## src/rtl/store_buffer.sv

```systemverilog
// store_buffer: circular FIFO of pending CPU stores that drains to data
// memory one entry per cycle whenever the memory port is free.
// Optional store-to-load forwarding is compiled in when the macro
// STORE_BUF_FWD_EN is defined; without it ld_hit/ld_data are tied to 0.
module store_buffer #(
  parameter int DEPTH = 4,
  parameter int DW    = 32
) (
  input  logic                     CLK,
  input  logic                     RST,
  input  logic                     st_valid,
  input  logic [DW-1:0]            st_addr,
  input  logic [DW-1:0]            st_data,
  output logic                     st_ready,
  input  logic [DW-1:0]            ld_addr,
  output logic                     ld_hit,
  output logic [DW-1:0]            ld_data,
  input  logic                     mem_busy,
  output logic                     WE,
  output logic [DW-1:0]            A_DM,
  output logic [DW-1:0]            WD,
  output logic [$clog2(DEPTH):0]   count,
  output logic                     ovf_err
);

  localparam int AW   = $clog2(DEPTH);
  localparam int CW   = AW + 1;
  localparam logic [CW-1:0] FULL_CNT = CW'(DEPTH);

  logic [DW-1:0] addrMem_q [DEPTH];
  logic [DW-1:0] dataMem_q [DEPTH];
  logic [AW-1:0] head_q, head_d;
  logic [AW-1:0] tail_q, tail_d;
  logic [CW-1:0] count_q, count_d;
  logic          ovf_q, ovf_d;

  logic          full;
  logic          notEmpty;
  logic          doPush;
  logic          doDrain;

  // Handshake decode: full blocks pushes even if a drain happens this cycle.
  always_comb begin
    full     = (count_q == FULL_CNT);
    notEmpty = (count_q != '0);
    doPush   = st_valid && !full;
    doDrain  = notEmpty && !mem_busy;
  end

  // Pointer, occupancy and overflow next-state.
  always_comb begin
    head_d  = head_q;
    tail_d  = tail_q;
    count_d = count_q;
    ovf_d   = ovf_q;
    if (doPush)  tail_d = tail_q + 1'b1;
    if (doDrain) head_d = head_q + 1'b1;
    if (doPush && !doDrain)      count_d = count_q + 1'b1;
    else if (!doPush && doDrain) count_d = count_q - 1'b1;
    if (st_valid && full) ovf_d = 1'b1;
  end

  // Control registers, cleared immediately by reset.
  always_ff @(posedge CLK or posedge RST) begin
    if (RST) begin
      head_q  <= '0;
      tail_q  <= '0;
      count_q <= '0;
      ovf_q   <= 1'b0;
    end else begin
      head_q  <= head_d;
      tail_q  <= tail_d;
      count_q <= count_d;
      ovf_q   <= ovf_d;
    end
  end

  // Entry storage: written at the tail on a push, wiped on reset.
  always_ff @(posedge CLK or posedge RST) begin
    if (RST) begin
      for (int i = 0; i < DEPTH; i++) begin
        addrMem_q[i] <= '0;
        dataMem_q[i] <= '0;
      end
    end else if (doPush) begin
      addrMem_q[tail_q] <= st_addr;
      dataMem_q[tail_q] <= st_data;
    end
  end

  // Memory-side outputs show the head entry, zero when empty.
  always_comb begin
    st_ready = !full;
    count    = count_q;
    ovf_err  = ovf_q;
    WE       = doDrain;
    A_DM     = notEmpty ? addrMem_q[head_q] : '0;
    WD       = notEmpty ? dataMem_q[head_q] : '0;
  end

`ifdef STORE_BUF_FWD_EN
  logic [AW-1:0] fwdIdx;

  // Forwarding search from oldest to youngest so the youngest match wins.
  always_comb begin
    ld_hit  = 1'b0;
    ld_data = '0;
    fwdIdx  = '0;
    for (int i = 0; i < DEPTH; i++) begin
      fwdIdx = head_q + AW'(i);
      if ((CW'(i) < count_q) && (addrMem_q[fwdIdx] == ld_addr)) begin
        ld_hit  = 1'b1;
        ld_data = dataMem_q[fwdIdx];
      end
    end
  end
`else
  logic unusedLdAddr;

  // Forwarding disabled: load lookups never hit.
  always_comb begin
    ld_hit       = 1'b0;
    ld_data      = '0;
    unusedLdAddr = ^ld_addr;
  end
`endif

endmodule
```

## config.mk

```make
export PLATFORM = asap7
export DESIGN_NAME = store_buffer
export DESIGN_NICKNAME = d
export VERILOG_FILES = /design/src/rtl/store_buffer.sv
export SDC_FILE = /design/constraint.sdc
export NUM_CORES = 1
export LEC_CHECK = 0
export BUFFER_PORTS_ARGS = -buffer_cell BUFx4_ASAP7_75t_R
export CAP_MARGIN = 20
export CORE_ASPECT_RATIO = 0.7
export CORE_MARGIN = 1
export CORE_UTILIZATION = 40
export CORNER = BC
export DETAILED_ROUTE_END_ITERATION = 10
export GPL_TIMING_DRIVEN = 0
export SETUP_SLACK_MARGIN = 50.0
export SYNTH_ARGS = -nofsm -noshare
export SYNTH_HDL_FRONTEND = slang
export SYNTH_SLANG_ARGS = --single-unit
```

## constraint.sdc

```tcl
# times in ps, capacitances in fF
create_clock -name CLK -period 640 [get_ports CLK]
set_input_delay 96 -clock CLK [delete_from_list [all_inputs] [get_ports CLK]]
set_output_delay 96 -clock CLK [all_outputs]
set_load 0.5 [all_outputs]
```

== After elaboration in Yosys (flattened, before gate mapping) ==
Cells that the tools add are included.

* Register bits after elaboration: 264
* Bits in latches: 0
* Word-level logic and storage cells: 48
* Bits in writable memories: 0
* ROM bits: 0
* Memories: 0

* Reduce and logical (&&, ||, !) cells: 12
* Multiply operators: 0
* Mux-type cells: 14
* Divide/modulo/power cells: 0
* Shifts and indexed selects: 0
* Add/sub/neg operators: 4
* $lt $le $gt $ge: 3
* Bitwise operators: 2
* Equal/unequal tests: 1

{| class="wikitable"
|+ Operators with widths
! cell !! number
|-
| $bwmux 128 || 2
|-
| $mux 32 || 7
|-
| $bmux 32 s2 || 2
|-
| $demux 32 s2 || 1
|-
| $ge 3x3->1 const B || 2
|-
| $logic_and 1x1->1 || 6
|-
| $mux 3 || 2
|-
| $not 2->3 || 2
|-
| $add 2x1->2 const B || 2
|-
| $logic_not 1->1 || 4
|-
| $add 3x1->3 const B || 1
|-
| $eq 3x3->1 const B || 1
|-
| $lt 3x1->1 const B || 1
|-
| $reduce_bool 3->1 || 1
|-
| $sub 3x1->3 const B || 1
|-
| $reduce_bool 2->1 || 1
|}

== Longest topological paths before layout ==
Gate-level depths: netlist of the first run.

* Depth after elaboration: 7
* Mapped depth: 8

== Worst setup path after synthesis of the first run ==
Ideal clock, no wire load.

* Path kind: register -> output
* Start point: register head_q[0]
* End point: output A_DM[0]
* Data arrival time: 154.4 ps
* Slack: 389.6 ps
* Stages on the path, launching flop included: 7
* Path buffers: 3
* Data required time: 544.0 ps
* Path through: DFFASRHQNx1 -> BUFx2 -> BUFx2 -> BUFx2 -> NAND2x1 -> OA211x2 -> OA21x2

* Longest elaborated chain between the ends: 5

{| class="wikitable"
|+ Ends and longest elaborated chain
! item !! line !! source
|-
| start, declared || 32 || <nowiki>logic [AW-1:0] head_q, head_d;</nowiki>
|-
| start signal, assigned || 66 || <nowiki>head_q <= '0;</nowiki>
|-
| start signal, assigned || 71 || <nowiki>head_q <= head_d;</nowiki>
|-
| $not 2->3 (not written as such) || 97 || <nowiki>A_DM = notEmpty ? addrMem_q[head_q] : '0;</nowiki>
|-
| $bmux 32 s2 || 97 ||
|-
| $mux 32 (not written as such) (2 in a row) || 97 ||
|-
| $mux 32 || 97 ||
|-
| end, declared || 20 || <nowiki>output logic [DW-1:0] A_DM,</nowiki>
|}

Every way passes these cells. The select of a mux whose other input is x is not followed.

== Worst setup path in the final report of the first run ==
* Start point: register head_q[0]
* End point: output A_DM[28]

The elaborated chain is that of the path after synthesis.

==> metrics.md, run 1 <==
| Metric | Value |
|---|---|
| Pint | 0.002645 W |
| Latest clock arrival within the worst-skew pair | 68 ps |
| Via density per instance | 7.867 |
| WL/cell | 2.855 um |
| Register area | 100.1 um2 |
| Fin crit period | 362.6 ps |
| Post-CTS Setup Bufs | 0 |
| Pwr Total | 0.004138 W |
| Seq cells post-synth | 264 |
| Post-CTS sizing | 0 |
| Full die area | 633.7 um2 |
| Inst Count DP | 2128 |
| Seq/Total Area, Yosys | 46.71% |
| Site Rows | 71 |
| Root buf cell | BUFx8 |
| Global-route wire length before repair | 8.941 mm |
| WS Path Type | reg2out |
| Vias in the first global route | 14.73k |
| Slew margin rel. | 32.75% |
| Drt first pass iters | 4 |
| Hold Fails Final Rpt | 0 |
| Netlist cell types | 26 |
| Total Nets Final | 2068 |
| Max clock buf depth | 3 |
| CP required | 544 ps |
| Period utilization | 56.66% |
| Most frequent cells in the layout | OA21x2 (322), DFFASRHQNx1 (264), TIEHIx1 (264) |
| Max Slew Vio Count | 0 |
| Status | finished clean |
| Final Non-Filler Cells | 2156 |
| IO Pins | 203 |
| Die H | 21.36 um |
| Post-Syn Area | 214.3 um2 |
| Residual DRC | 0 |
| Clock sinks | 264 |
| Via Count | 16.96k |
| Pin count of the biggest net entering global routing | 94 |
| ANT cells | 0 |
| Remaining antenna violation count | 0 |
| Power share of the clock group | 12.0% |
| Total grt overflow | 0 |
| Initial core utilization | 40.50% |
| Reg power frac | 30.8% |
| Maximum vdd drop | 4300 uV |
| Post-route setup TNS | 0 ps |
| CTS tree | built |
| Layout cell share with drive strength beyond 1 | 41.30% |
| Iteration-0 DRC Markers | 386 |
| Crit end category | output pin |
| Static leakage | 129.5 nW |
| Sw Share | 36.07% |
| Clock transition at path regs | 14 ps |
| Arrival @ worst endpoint | 267 ps |
| Multi-input logic area | 87.60 um2 |
| Max Freq | 2758 MHz |
| Die X | 29.66 um |
| Worst-path cell chain | BUFx2 -> BUFx2 -> BUFx2 -> NAND2x1 -> OA211x2 -> OA21x2 -> BUFx4 |
| Worst-margin pin slew | 215.2 ps |
| Max stage delay on crit path | 39 ps |
| Synth warnings | 1 |
| Cts bufs inserted | 16 |
| Commonest non-fill, non-tap cell in the layout | OA21x2 |
| Port buffer count | 135 |
| Worst path slowest cell | DFFASRHQNx1 |
| Area Overhead vs Synth | 18.26% |
| All-layer global routing usage | 11.37% |
| Core area | 529.0 um2 |
| Crit path top cell by count | BUFx2 |
| H-tree Lvls | 1 |
| Psw | 0.001493 W |
| Clk_skew | 6.647 ps |
| Maxcap violations | 0 |
| CTS Hold Bufs | 0 |
| PwrDens | 16330 nW/um2 |
| RSZ-0062 raised after global routing | no |
| Cells after Synth | 1518 |
| Setup violations, final | 0 |
| Detailed Route WL | 6.155 mm |
| Logic gate share of total power | 57.3% |
| Syn avg cell area | 0.1411 um2 |
| Fillers | 2830 |
| Min-Delay Path Class | reg2reg |
| Detailed-placement wirelength estimate | 4.280 mm |
| Crit Path Max Fanout | 10 |
| CP Launch Type | flop |
| GPL Wtd Cong | 0.5773 |
worst max-delay path: cells and delay by family (launching register included):
family                 cells  cell delay [ps]
AO/OA/AOI/OAI              2               44
AND/OR/NAND/NOR            1                9
buffers and inverters      4               98
flip-flops                 1               39
cell usage after synthesis:
master | instances | area share [%]
BUFx12f | 18 | 2.2
TIEHIx1 | 1 | 0.020
AO31x2 | 2 | 0.22
INVx5 | 1 | 0.048
NAND2x1 | 194 | 7.9
OAI21x1 | 2 | 0.11
OR2x2 | 1 | 0.041
OR3x1 | 6 | 0.24
DFFASRHQNx1 | 264 | 47
BUFx6f | 5 | 0.34
AO21x1 | 1 | 0.041
INVx6 | 1 | 0.054
BUFx2 | 161 | 5.5
OA21x2 | 322 | 15
BUFx3 | 4 | 0.16
OR4x1 | 192 | 9.1
AND4x1 | 2 | 0.095
OA211x2 | 129 | 7.0
NOR2x1 | 3 | 0.12
XNOR2x2 | 5 | 0.37
AND4x2 | 1 | 0.054
AND3x1 | 2 | 0.082
NAND3x1 | 1 | 0.075
TIELOx1 | 1 | 0.020
INVx3 | 1 | 0.034
INVx1 | 198 | 4.0
registers in the layout, indices dropped and copies added (netlist names):
name,flops
addrMem_q,128
count,3
dataMem_q,128
head_q,2
ovf_err,1
tail_q,2
path summary, 6_finish.rpt:
kind	start	endpoint	slack [ps]	cells after the start
worst max-delay path	head_q[0]	A_DM[28]	277	7
worst min-delay path	ovf_err	ovf_err	38	1
worst max register to register	tail_q[0]	dataMem_q[123]	428	5
worst min register to register	ovf_err	ovf_err	38	1
max in group asynchronous	RST	addrMem_q[23]	461	3
min in group asynchronous	RST	dataMem_q[121]	50	2
power groups by stage:
stage               sequential (W)  combinational, W  clock [W]
floorplan                  0.00128           0.00176          0
global placement           0.00130           0.00234          0
detailed placement         0.00129           0.00235          0
CTS                        0.00127           0.00236   0.000500
global route               0.00129           0.00245   0.000518
finish                     0.00127           0.00237   0.000495
logic make-up (layout without fill, tap and decap cells):
logic type / count (synthesis) / count (layout) / synth area share (%)
XOR/XNOR: 5 / 5 / 0.3743
flip-flops: 264 / 264 / 46.71
AND/OR/NAND/NOR: 402 / 402 / 17.78
AO/OA/AOI/OAI: 456 / 456 / 22.73
other: 2 / 297 / 0.04083
buffers and inverters: 389 / 554 / 12.36
area by class of cell:
cell class / instances / area share [%]
buffer: 188 / 6.923
tie: 297 / 5.127
inverter: 201 / 3.562
clock inverter: 6 / 0.3683
timing repair buffer: 137 / 5.691
sequential: 264 / 39.50
tap: 178 / 2.049
clock buffer: 22 / 2.210
multi-input combinational: 863 / 34.57
layer usage:
metal / wire (um) / global-route usage [%] / vias to the layer above
M1: - / - / 5760
M2: 2535 / 30.76 / 9619
M3: 2668 / 20.48 / 1427
M4: 799 / 3.020 / 156
M5: 151 / 1.715 / 0
M6: 0 / 0 / 0
M7: 0 / 0 / -
per-stage QoR:
stage	util [%]	cell area [um2]	worst slack, ps	hold slack [ps]
after global routing	47.90	253.4	267.7	40.03
final	47.90	253.4	277.4	38.33
after detailed placement	46.66	246.8	350.8	37.78
after global placement	46.53	246.1	170.4	38.78
after CTS	47.90	253.4	277.2	38.61
after floorplan	-	227.2	296.7	35.86
No activity file was read; power rests on OpenSTA's default activity.
==> run 2: changes to the inputs <==
clock period = 330 ps   (was 640 ps; I/O delays follow)
==> metrics.md, run 2 (same netlist as run 1, synthesis figures left out) <==
| Metric | Value |
|---|---|
| Slew margin rel. | 29.71% (-3.0 points) |
| Remaining antenna violation count | 0 (unchanged) |
| Global-route wire length before repair | 8.951 mm (+0.11%) |
| Clock transition at path regs | 17 ps (+3 ps) |
| Core area | 529.0 um2 (unchanged) |
| Die H | 21.36 um (unchanged) |
| Latest clock arrival within the worst-skew pair | 66 ps (-2 ps) |
| Via density per instance | 7.873 (about the same) |
| Crit end category | output pin |
| Sum of buffers and inverters on the critical path | 4 (unchanged) |
| Most frequent cells in the layout | OA21x2 (322), DFFASRHQNx1 (264), TIEHIx1 (264) |
| Residual DRC | 0 (unchanged) |
| Min-Delay Path Class | in2async |
| Layout cell share with drive strength beyond 1 | 41.85% (+0.54 points) |
| Fillers | 2799 (-1.1%) |
| Total Nets Final | 2084 (+0.77%) |
| Max clock buf depth | 3 (unchanged) |
| Pwr Total | 0.008318 W (+100%) |
| Full die area | 633.7 um2 (unchanged) |
| Reg-to-reg startpoint | count[1] |
| ANT cells | 0 (unchanged) |
| CP required | 281 ps (-264 ps) |
| Maxcap violations | 0 (unchanged) |
| Kind of cell adding the most delay to the critical path | buffers and inverters |
| H-tree Lvls | 1 (unchanged) |
| Cts bufs inserted | 15 (-1) |
| Crit Path Max Fanout | 10 (unchanged) |
| Max Freq | 3471 MHz |
| GPL Wtd Cong | 0.5765 (-0.14%) |
| Setup violations, final | 0 (unchanged) |
| RSZ-0062 raised after global routing | yes |
| Hold Fails Final Rpt | 0 (unchanged) |
| Drt first pass iters | 4 (unchanged) |
| Status | finished clean |
| Commonest non-fill, non-tap cell in the layout | OA21x2 |
| Iteration-0 DRC Markers | 358 (-7.3%) |
| WL/cell | 2.867 um (+0.42%) |
| Via Count | 17.09k (+0.77%) |
| CP Launch Point | head_q[0] |
| Worst-margin pin slew | 224.9 ps (+9.748 ps) |
| Static leakage | 136.1 nW (+5.1%) |
| IO Pins | 203 (unchanged) |
| Post-route setup TNS | 0 ps (unchanged) |
| Pin count of the biggest net entering global routing | 100 (+6.4%) |
| Die X | 29.66 um (unchanged) |
| Vias in the first global route | 14.62k (-0.75%) |
| Detailed-placement wirelength estimate | 4.265 mm (-0.36%) |
| Maximum vdd drop | 8771 uV (+100%) |
| Site Rows | 71 (unchanged) |
| Period utilization | 87.29% |
| Clock sinks | 264 (unchanged) |
| All-layer global routing usage | 11.45% (+0.083 points) |
| Total grt overflow | 0 (unchanged) |
| Area Overhead vs Synth | 20.81% |
| CP Launch Type | flop |
| Worst-path cell chain | BUFx6f -> BUFx6f -> BUFx12f -> NAND2x1 -> OA211x2 -> OA21x2 -> BUFx4 |
| Worst path slowest cell | DFFASRHQNx1 |
| Initial core utilization | 40.50% (unchanged) |
| WS Path Type | reg2out |
| CTS tree | built |
| Max Slew Vio Count | 0 (unchanged) |
| PwrDens | 32130 nW/um2 (+97%) |
| Clk_skew | 6.352 ps (-0.2948 ps) |
| Max stage delay on crit path | 44 ps (+5 ps) |
| Fin crit period | 288.1 ps |
| Arrival @ worst endpoint | 239 ps (-28 ps) |
| Crit path top cell by count | BUFx6f |
| Port buffer count | 135 (unchanged) |
| Root buf cell | BUFx8 |
| Detailed Route WL | 6.224 mm (+1.1%) |
==> run 2: cell count changes in the layout (fill, tap and decap cells not counted), moves of 2 or more <==
cell     change
INVx3        -2
BUFx6f      +26
BUFx3       +21
BUFx4       -25
BUFx12f     +12
BUFx4f      +27
BUFx2       -42
==> run 2: worst register-to-register path, stage by stage (launching register included) <==
cell         delay (ps)
DFFASRHQNx1          42
BUFx6f               17
INVx6                 6
BUFx3                13
OR3x1                15
BUFx6f               14
AND4x2               32
BUFx12f              17
BUFx12f              30
OA21x2               20
==> run 2: per-stage QoR <==
step           hold WS, ps  area, um2  cells  util, %  setup slack, ps
6_report           0.08105      258.8   2171    48.93            41.94
5_1_grt             0.3210      258.8   2171    48.93            36.73
4_1_cts              1.219      258.1   2169    48.79            43.14
3_5_place_dp         38.31      246.8   2128    46.66            84.80
3_3_place_gp         39.03      246.2   2126    46.53            11.92
2_1_floorplan        35.86      227.2   1813        -            119.2
==> run 2: area by class of cell <==
| cell class | instances | area, um2 | area share [%] |
|---|---|---|---|
| flip-flops and latches | 264 | 100.1 | 38.66 |
| multi-input cells | 863 | 87.67 | 33.87 |
| plain buffers | 188 | 21.30 | 8.230 |
| repair buffers | 154 | 16.83 | 6.500 |
| tie cells | 297 | 12.99 | 5.019 |
| inverters | 201 | 9.040 | 3.492 |
| clock buffers | 23 | 5.424 | 2.095 |
| well taps | 178 | 5.190 | 2.005 |
| clock inverters | 3 | 0.3208 | 0.1239 |
==> run 2: layer usage <==
| layer | vias to the layer above | track usage [%] | routed length, um |
|---|---|---|---|
| M1 | 5791 | - | - |
| M4 | 167 | 3.224 | 793 |
| M3 | 1462 | 20.57 | 2694 |
| M7 | - | 0 | 0 |
| M5 | 4 | 1.811 | 157 |
| M6 | 0 | 0 | 3 |
| M2 | 9668 | 30.83 | 2574 |
==> run 2: final timing paths <==
check                                      end  slack, ps  cells past startpoint
worst max-delay path                     WD[0]         42                      7
worst min-delay path             addrMem_q[42]       0.08                      3
worst max register to register   dataMem_q[22]        108                      9
worst min register to register         ovf_err         38                      1
max in group asynchronous        dataMem_q[39]        151                      5
min in group CLK                addrMem_q[108]          3                      2
==> run 2: timing repair <==
action / 4_1_cts / 5_1_grt
gates resized for setup: 151 / 18
setup buffers: 7 / 1
endpoints found under the setup margin: 64 / 64
pin swaps: 3 / 7
cloned: 7 / 0
endpoints found under the hold margin: 2 / 1
hold buffers: 1 / 1
==> run 2: power breakdown <==
part           leakage [nW]  internal, W  switching (W)  total (W)
combinational          98.1      0.00276        0.00219    0.00495
clock                  5.49     0.000457       0.000437   0.000894
sequential             32.5      0.00215       0.000324    0.00247
total                   136      0.00536        0.00295    0.00832
==> run 3: changes to the inputs <==
clock period = 310 ps   (was 330 ps; I/O delays follow)
==> metrics.md, run 3 (same netlist as run 1, synthesis figures left out) <==
| Metric | Value |
|---|---|
| Fin crit period | 284.6 ps |
| M2 wire length | 2.581 mm (+0.27%) |
| Pin count of the biggest net entering global routing | 100 (unchanged) |
| Site Rows | 71 (unchanged) |
| WS Path Type | reg2out |
| Fin worst setup slack | 25.35 ps (-16.58 ps) |
| M4 Use GR | 3.236% (+0.012 points) |
| Reg-to-Reg End | dataMem_q[22] |
| Arrival @ worst endpoint | 238 ps (about the same) |
| Wire length on M3 | 2.706 mm (+0.45%) |
| Crit end category | output pin |
| Worst Hold Launch | st_data[18] |
| Die X | 29.66 um (unchanged) |
| Slew margin rel. | 25.04% (-4.7 points) |
| Hold WS | 0.5061 ps (+0.4250 ps) |
| Die H | 21.36 um (unchanged) |
| H-tree Lvls | 1 (unchanged) |
| Layout cell share with drive strength beyond 1 | 43.05% (+1.2 points) |
| ANT cells | 0 (unchanged) |
| Worst-margin pin slew | 239.9 ps (+14.94 ps) |
| CP required | 264 ps (-17 ps) |
| Core area | 529.0 um2 (unchanged) |
| Maxcap violations | 0 (unchanged) |
| Port buffer count | 135 (unchanged) |
| PwrDens | 33880 nW/um2 (+5.4%) |
| Reg2reg setup slack | 90 ps (-18 ps) |
| Hold Fails Final Rpt | 0 (unchanged) |
| Iteration-0 DRC Markers | 320 (-11%) |
| Drt first pass iters | 4 (unchanged) |
| Total Nets Final | 2126 (+2.0%) |
| Total grt overflow | 0 (unchanged) |
| Commonest non-fill, non-tap cell in the layout | OA21x2 |
| RSZ-0062 raised after global routing | yes |
| Initial core utilization | 40.50% (unchanged) |
| Max clock buf depth | 3 (unchanged) |
| Routed M4 length | 782 um (-1.4%) |
| Max Slew Vio Count | 0 (unchanged) |
| CP Launch Type | flop |
| Root buf cell | BUFx8 |
| Detailed-placement wirelength estimate | 4.265 mm (unchanged) |
| Remaining antenna violation count | 0 (unchanged) |
| Full die area | 633.7 um2 (unchanged) |
| Maximum vdd drop | 9300 uV (+6.0%) |
| Max Freq | 3513 MHz |
| M2 GRT Util | 30.87% (+0.040 points) |
| Via Count | 17.23k (+0.81%) |
| Most used routing layer | M2 |
| Clock sinks | 264 (unchanged) |
| Reg-to-reg startpoint | count[1] |
| Detailed Route WL | 6.235 mm (+0.18%) |
| Clk_skew | 7.257 ps (+0.9054 ps) |
| Period utilization | 91.82% |
| WL/cell | 2.817 um (-1.7%) |
| Worst Hold Path Cells | 2 |
| GPL Wtd Cong | 0.5765 (unchanged) |
| Status | finished clean |
| GR Layer Usage M3 | 20.65% (+0.076 points) |
| Min-Delay Path Class | in2reg |
| Latest clock arrival within the worst-skew pair | 66 ps (about the same) |
| Vias in the first global route | 14.77k (+1.0%) |
| IO Pins | 203 (unchanged) |
| Fillers | 2803 (+0.14%) |
| All-layer global routing usage | 11.49% (+0.039 points) |
| Pre-CTS setup slack | 67.80 ps (-17.00 ps) |
| Static leakage | 138.0 nW (+1.4%) |
| Residual DRC | 0 (unchanged) |
| Hold path endpoint | dataMem_q[114] |
| Clock transition at path regs | 17 ps (about the same) |
| R2R cell count | 9 (unchanged) |
| Most frequent cells in the layout | OA21x2 (322), DFFASRHQNx1 (264), TIEHIx1 (264) |
| Via density per instance | 7.786 (-1.1%) |
| Setup violations, final | 0 (unchanged) |
| CTS tree | built |
| Global-route wire length before repair | 8.990 mm (+0.44%) |
| Crit Path Max Fanout | 7 (-3) |
| Area Overhead vs Synth | 22.27% |
| Cts bufs inserted | 15 (unchanged) |
==> run 3: changes by cell type in the layout (fill, tap and decap cells not counted) <==
cell    before  now
BUFx2      121  162
BUFx3       25   26
BUFx4f      27   25
BUFx6f      31   33
==> run 3: metrics by stage <==
| stage | util (%) | std cells | area, um2 | total power, W | setup TNS, ps |
|---|---|---|---|---|---|
| 3_3_place_gp | 46.53 | 2126 | 246.2 | 0.007498 | -134.3 |
| 5_1_grt | 49.52 | 2213 | 262.0 | 0.009126 | 0 |
| 3_5_place_dp | 46.66 | 2128 | 246.8 | 0.007503 | 0 |
| 6_report | 49.52 | 2213 | 262.0 | 0.008876 | 0 |
| 2_1_floorplan | - | 1813 | 227.2 | 0.006265 | 0 |
| 4_1_cts | 49.21 | 2198 | 260.3 | 0.008817 | 0 |
==> run 3: repair_timing <==
item,in CTS,in global routing
hold buffers,30,13
resized for setup,157,14
setup buffers,7,2
setup endpoints to repair,64,65
endpoints found under the hold margin,36,13
cloned,7,0
pin swaps,3,7
==> run 3: report_power, final <==
| group | leakage [nW] | switching, W | internal [W] |
|---|---|---|---|
| combinational | 100 | 0.00234 | 0.00295 |
| clock | 5.49 | 0.000464 | 0.000487 |
| sequential | 32.5 | 0.000345 | 0.00229 |
| total | 138 | 0.00315 | 0.00573 |
==> run 3: how the worst max path moves through the flow <==
stage                          from             to  slack, ps  depth (start not counted)
after floorplan                 RST   addrMem_q[0]        102                          1
after global placement          RST  dataMem_q[38]         -5                          2
after detailed placement  head_q[0]         WD[31]         68                          7
after CTS                  count[1]         WD[13]         26                          7
after global routing      head_q[0]          WD[0]         20                          7
final                      count[0]          WD[6]         25                          7
==> run 3: final cells by class <==
type | count | area [um2] | share of cell area, %
multi-input combinational | 863 | 87.67 | 33.47
inverter | 201 | 9.040 | 3.451
sequential | 264 | 100.1 | 38.20
tie | 297 | 12.99 | 4.959
tap | 178 | 5.190 | 1.981
timing repair buffer | 196 | 19.96 | 7.619
buffer | 188 | 21.30 | 8.131
clock inverter | 3 | 0.3208 | 0.1224
clock buffer | 23 | 5.424 | 2.070
==> run 3: metal layers <==
layer / up-vias / part of all wire [%]
M6: 2 / 0.080
M7: - / 0
M3: 1446 / 43
M4: 169 / 13
M2: 9730 / 41
M5: 8 / 2.5
M1: 5875 / -
==> run 3: worst max-delay path, cell delays in order (launching register included) <==
cell and delay, ps:
DFFASRHQNx1 42, BUFx6f 16, INVx5 4, OR3x2 33, BUFx12f 19, BUFx6f 18, OA21x2 16, BUFx4f 13
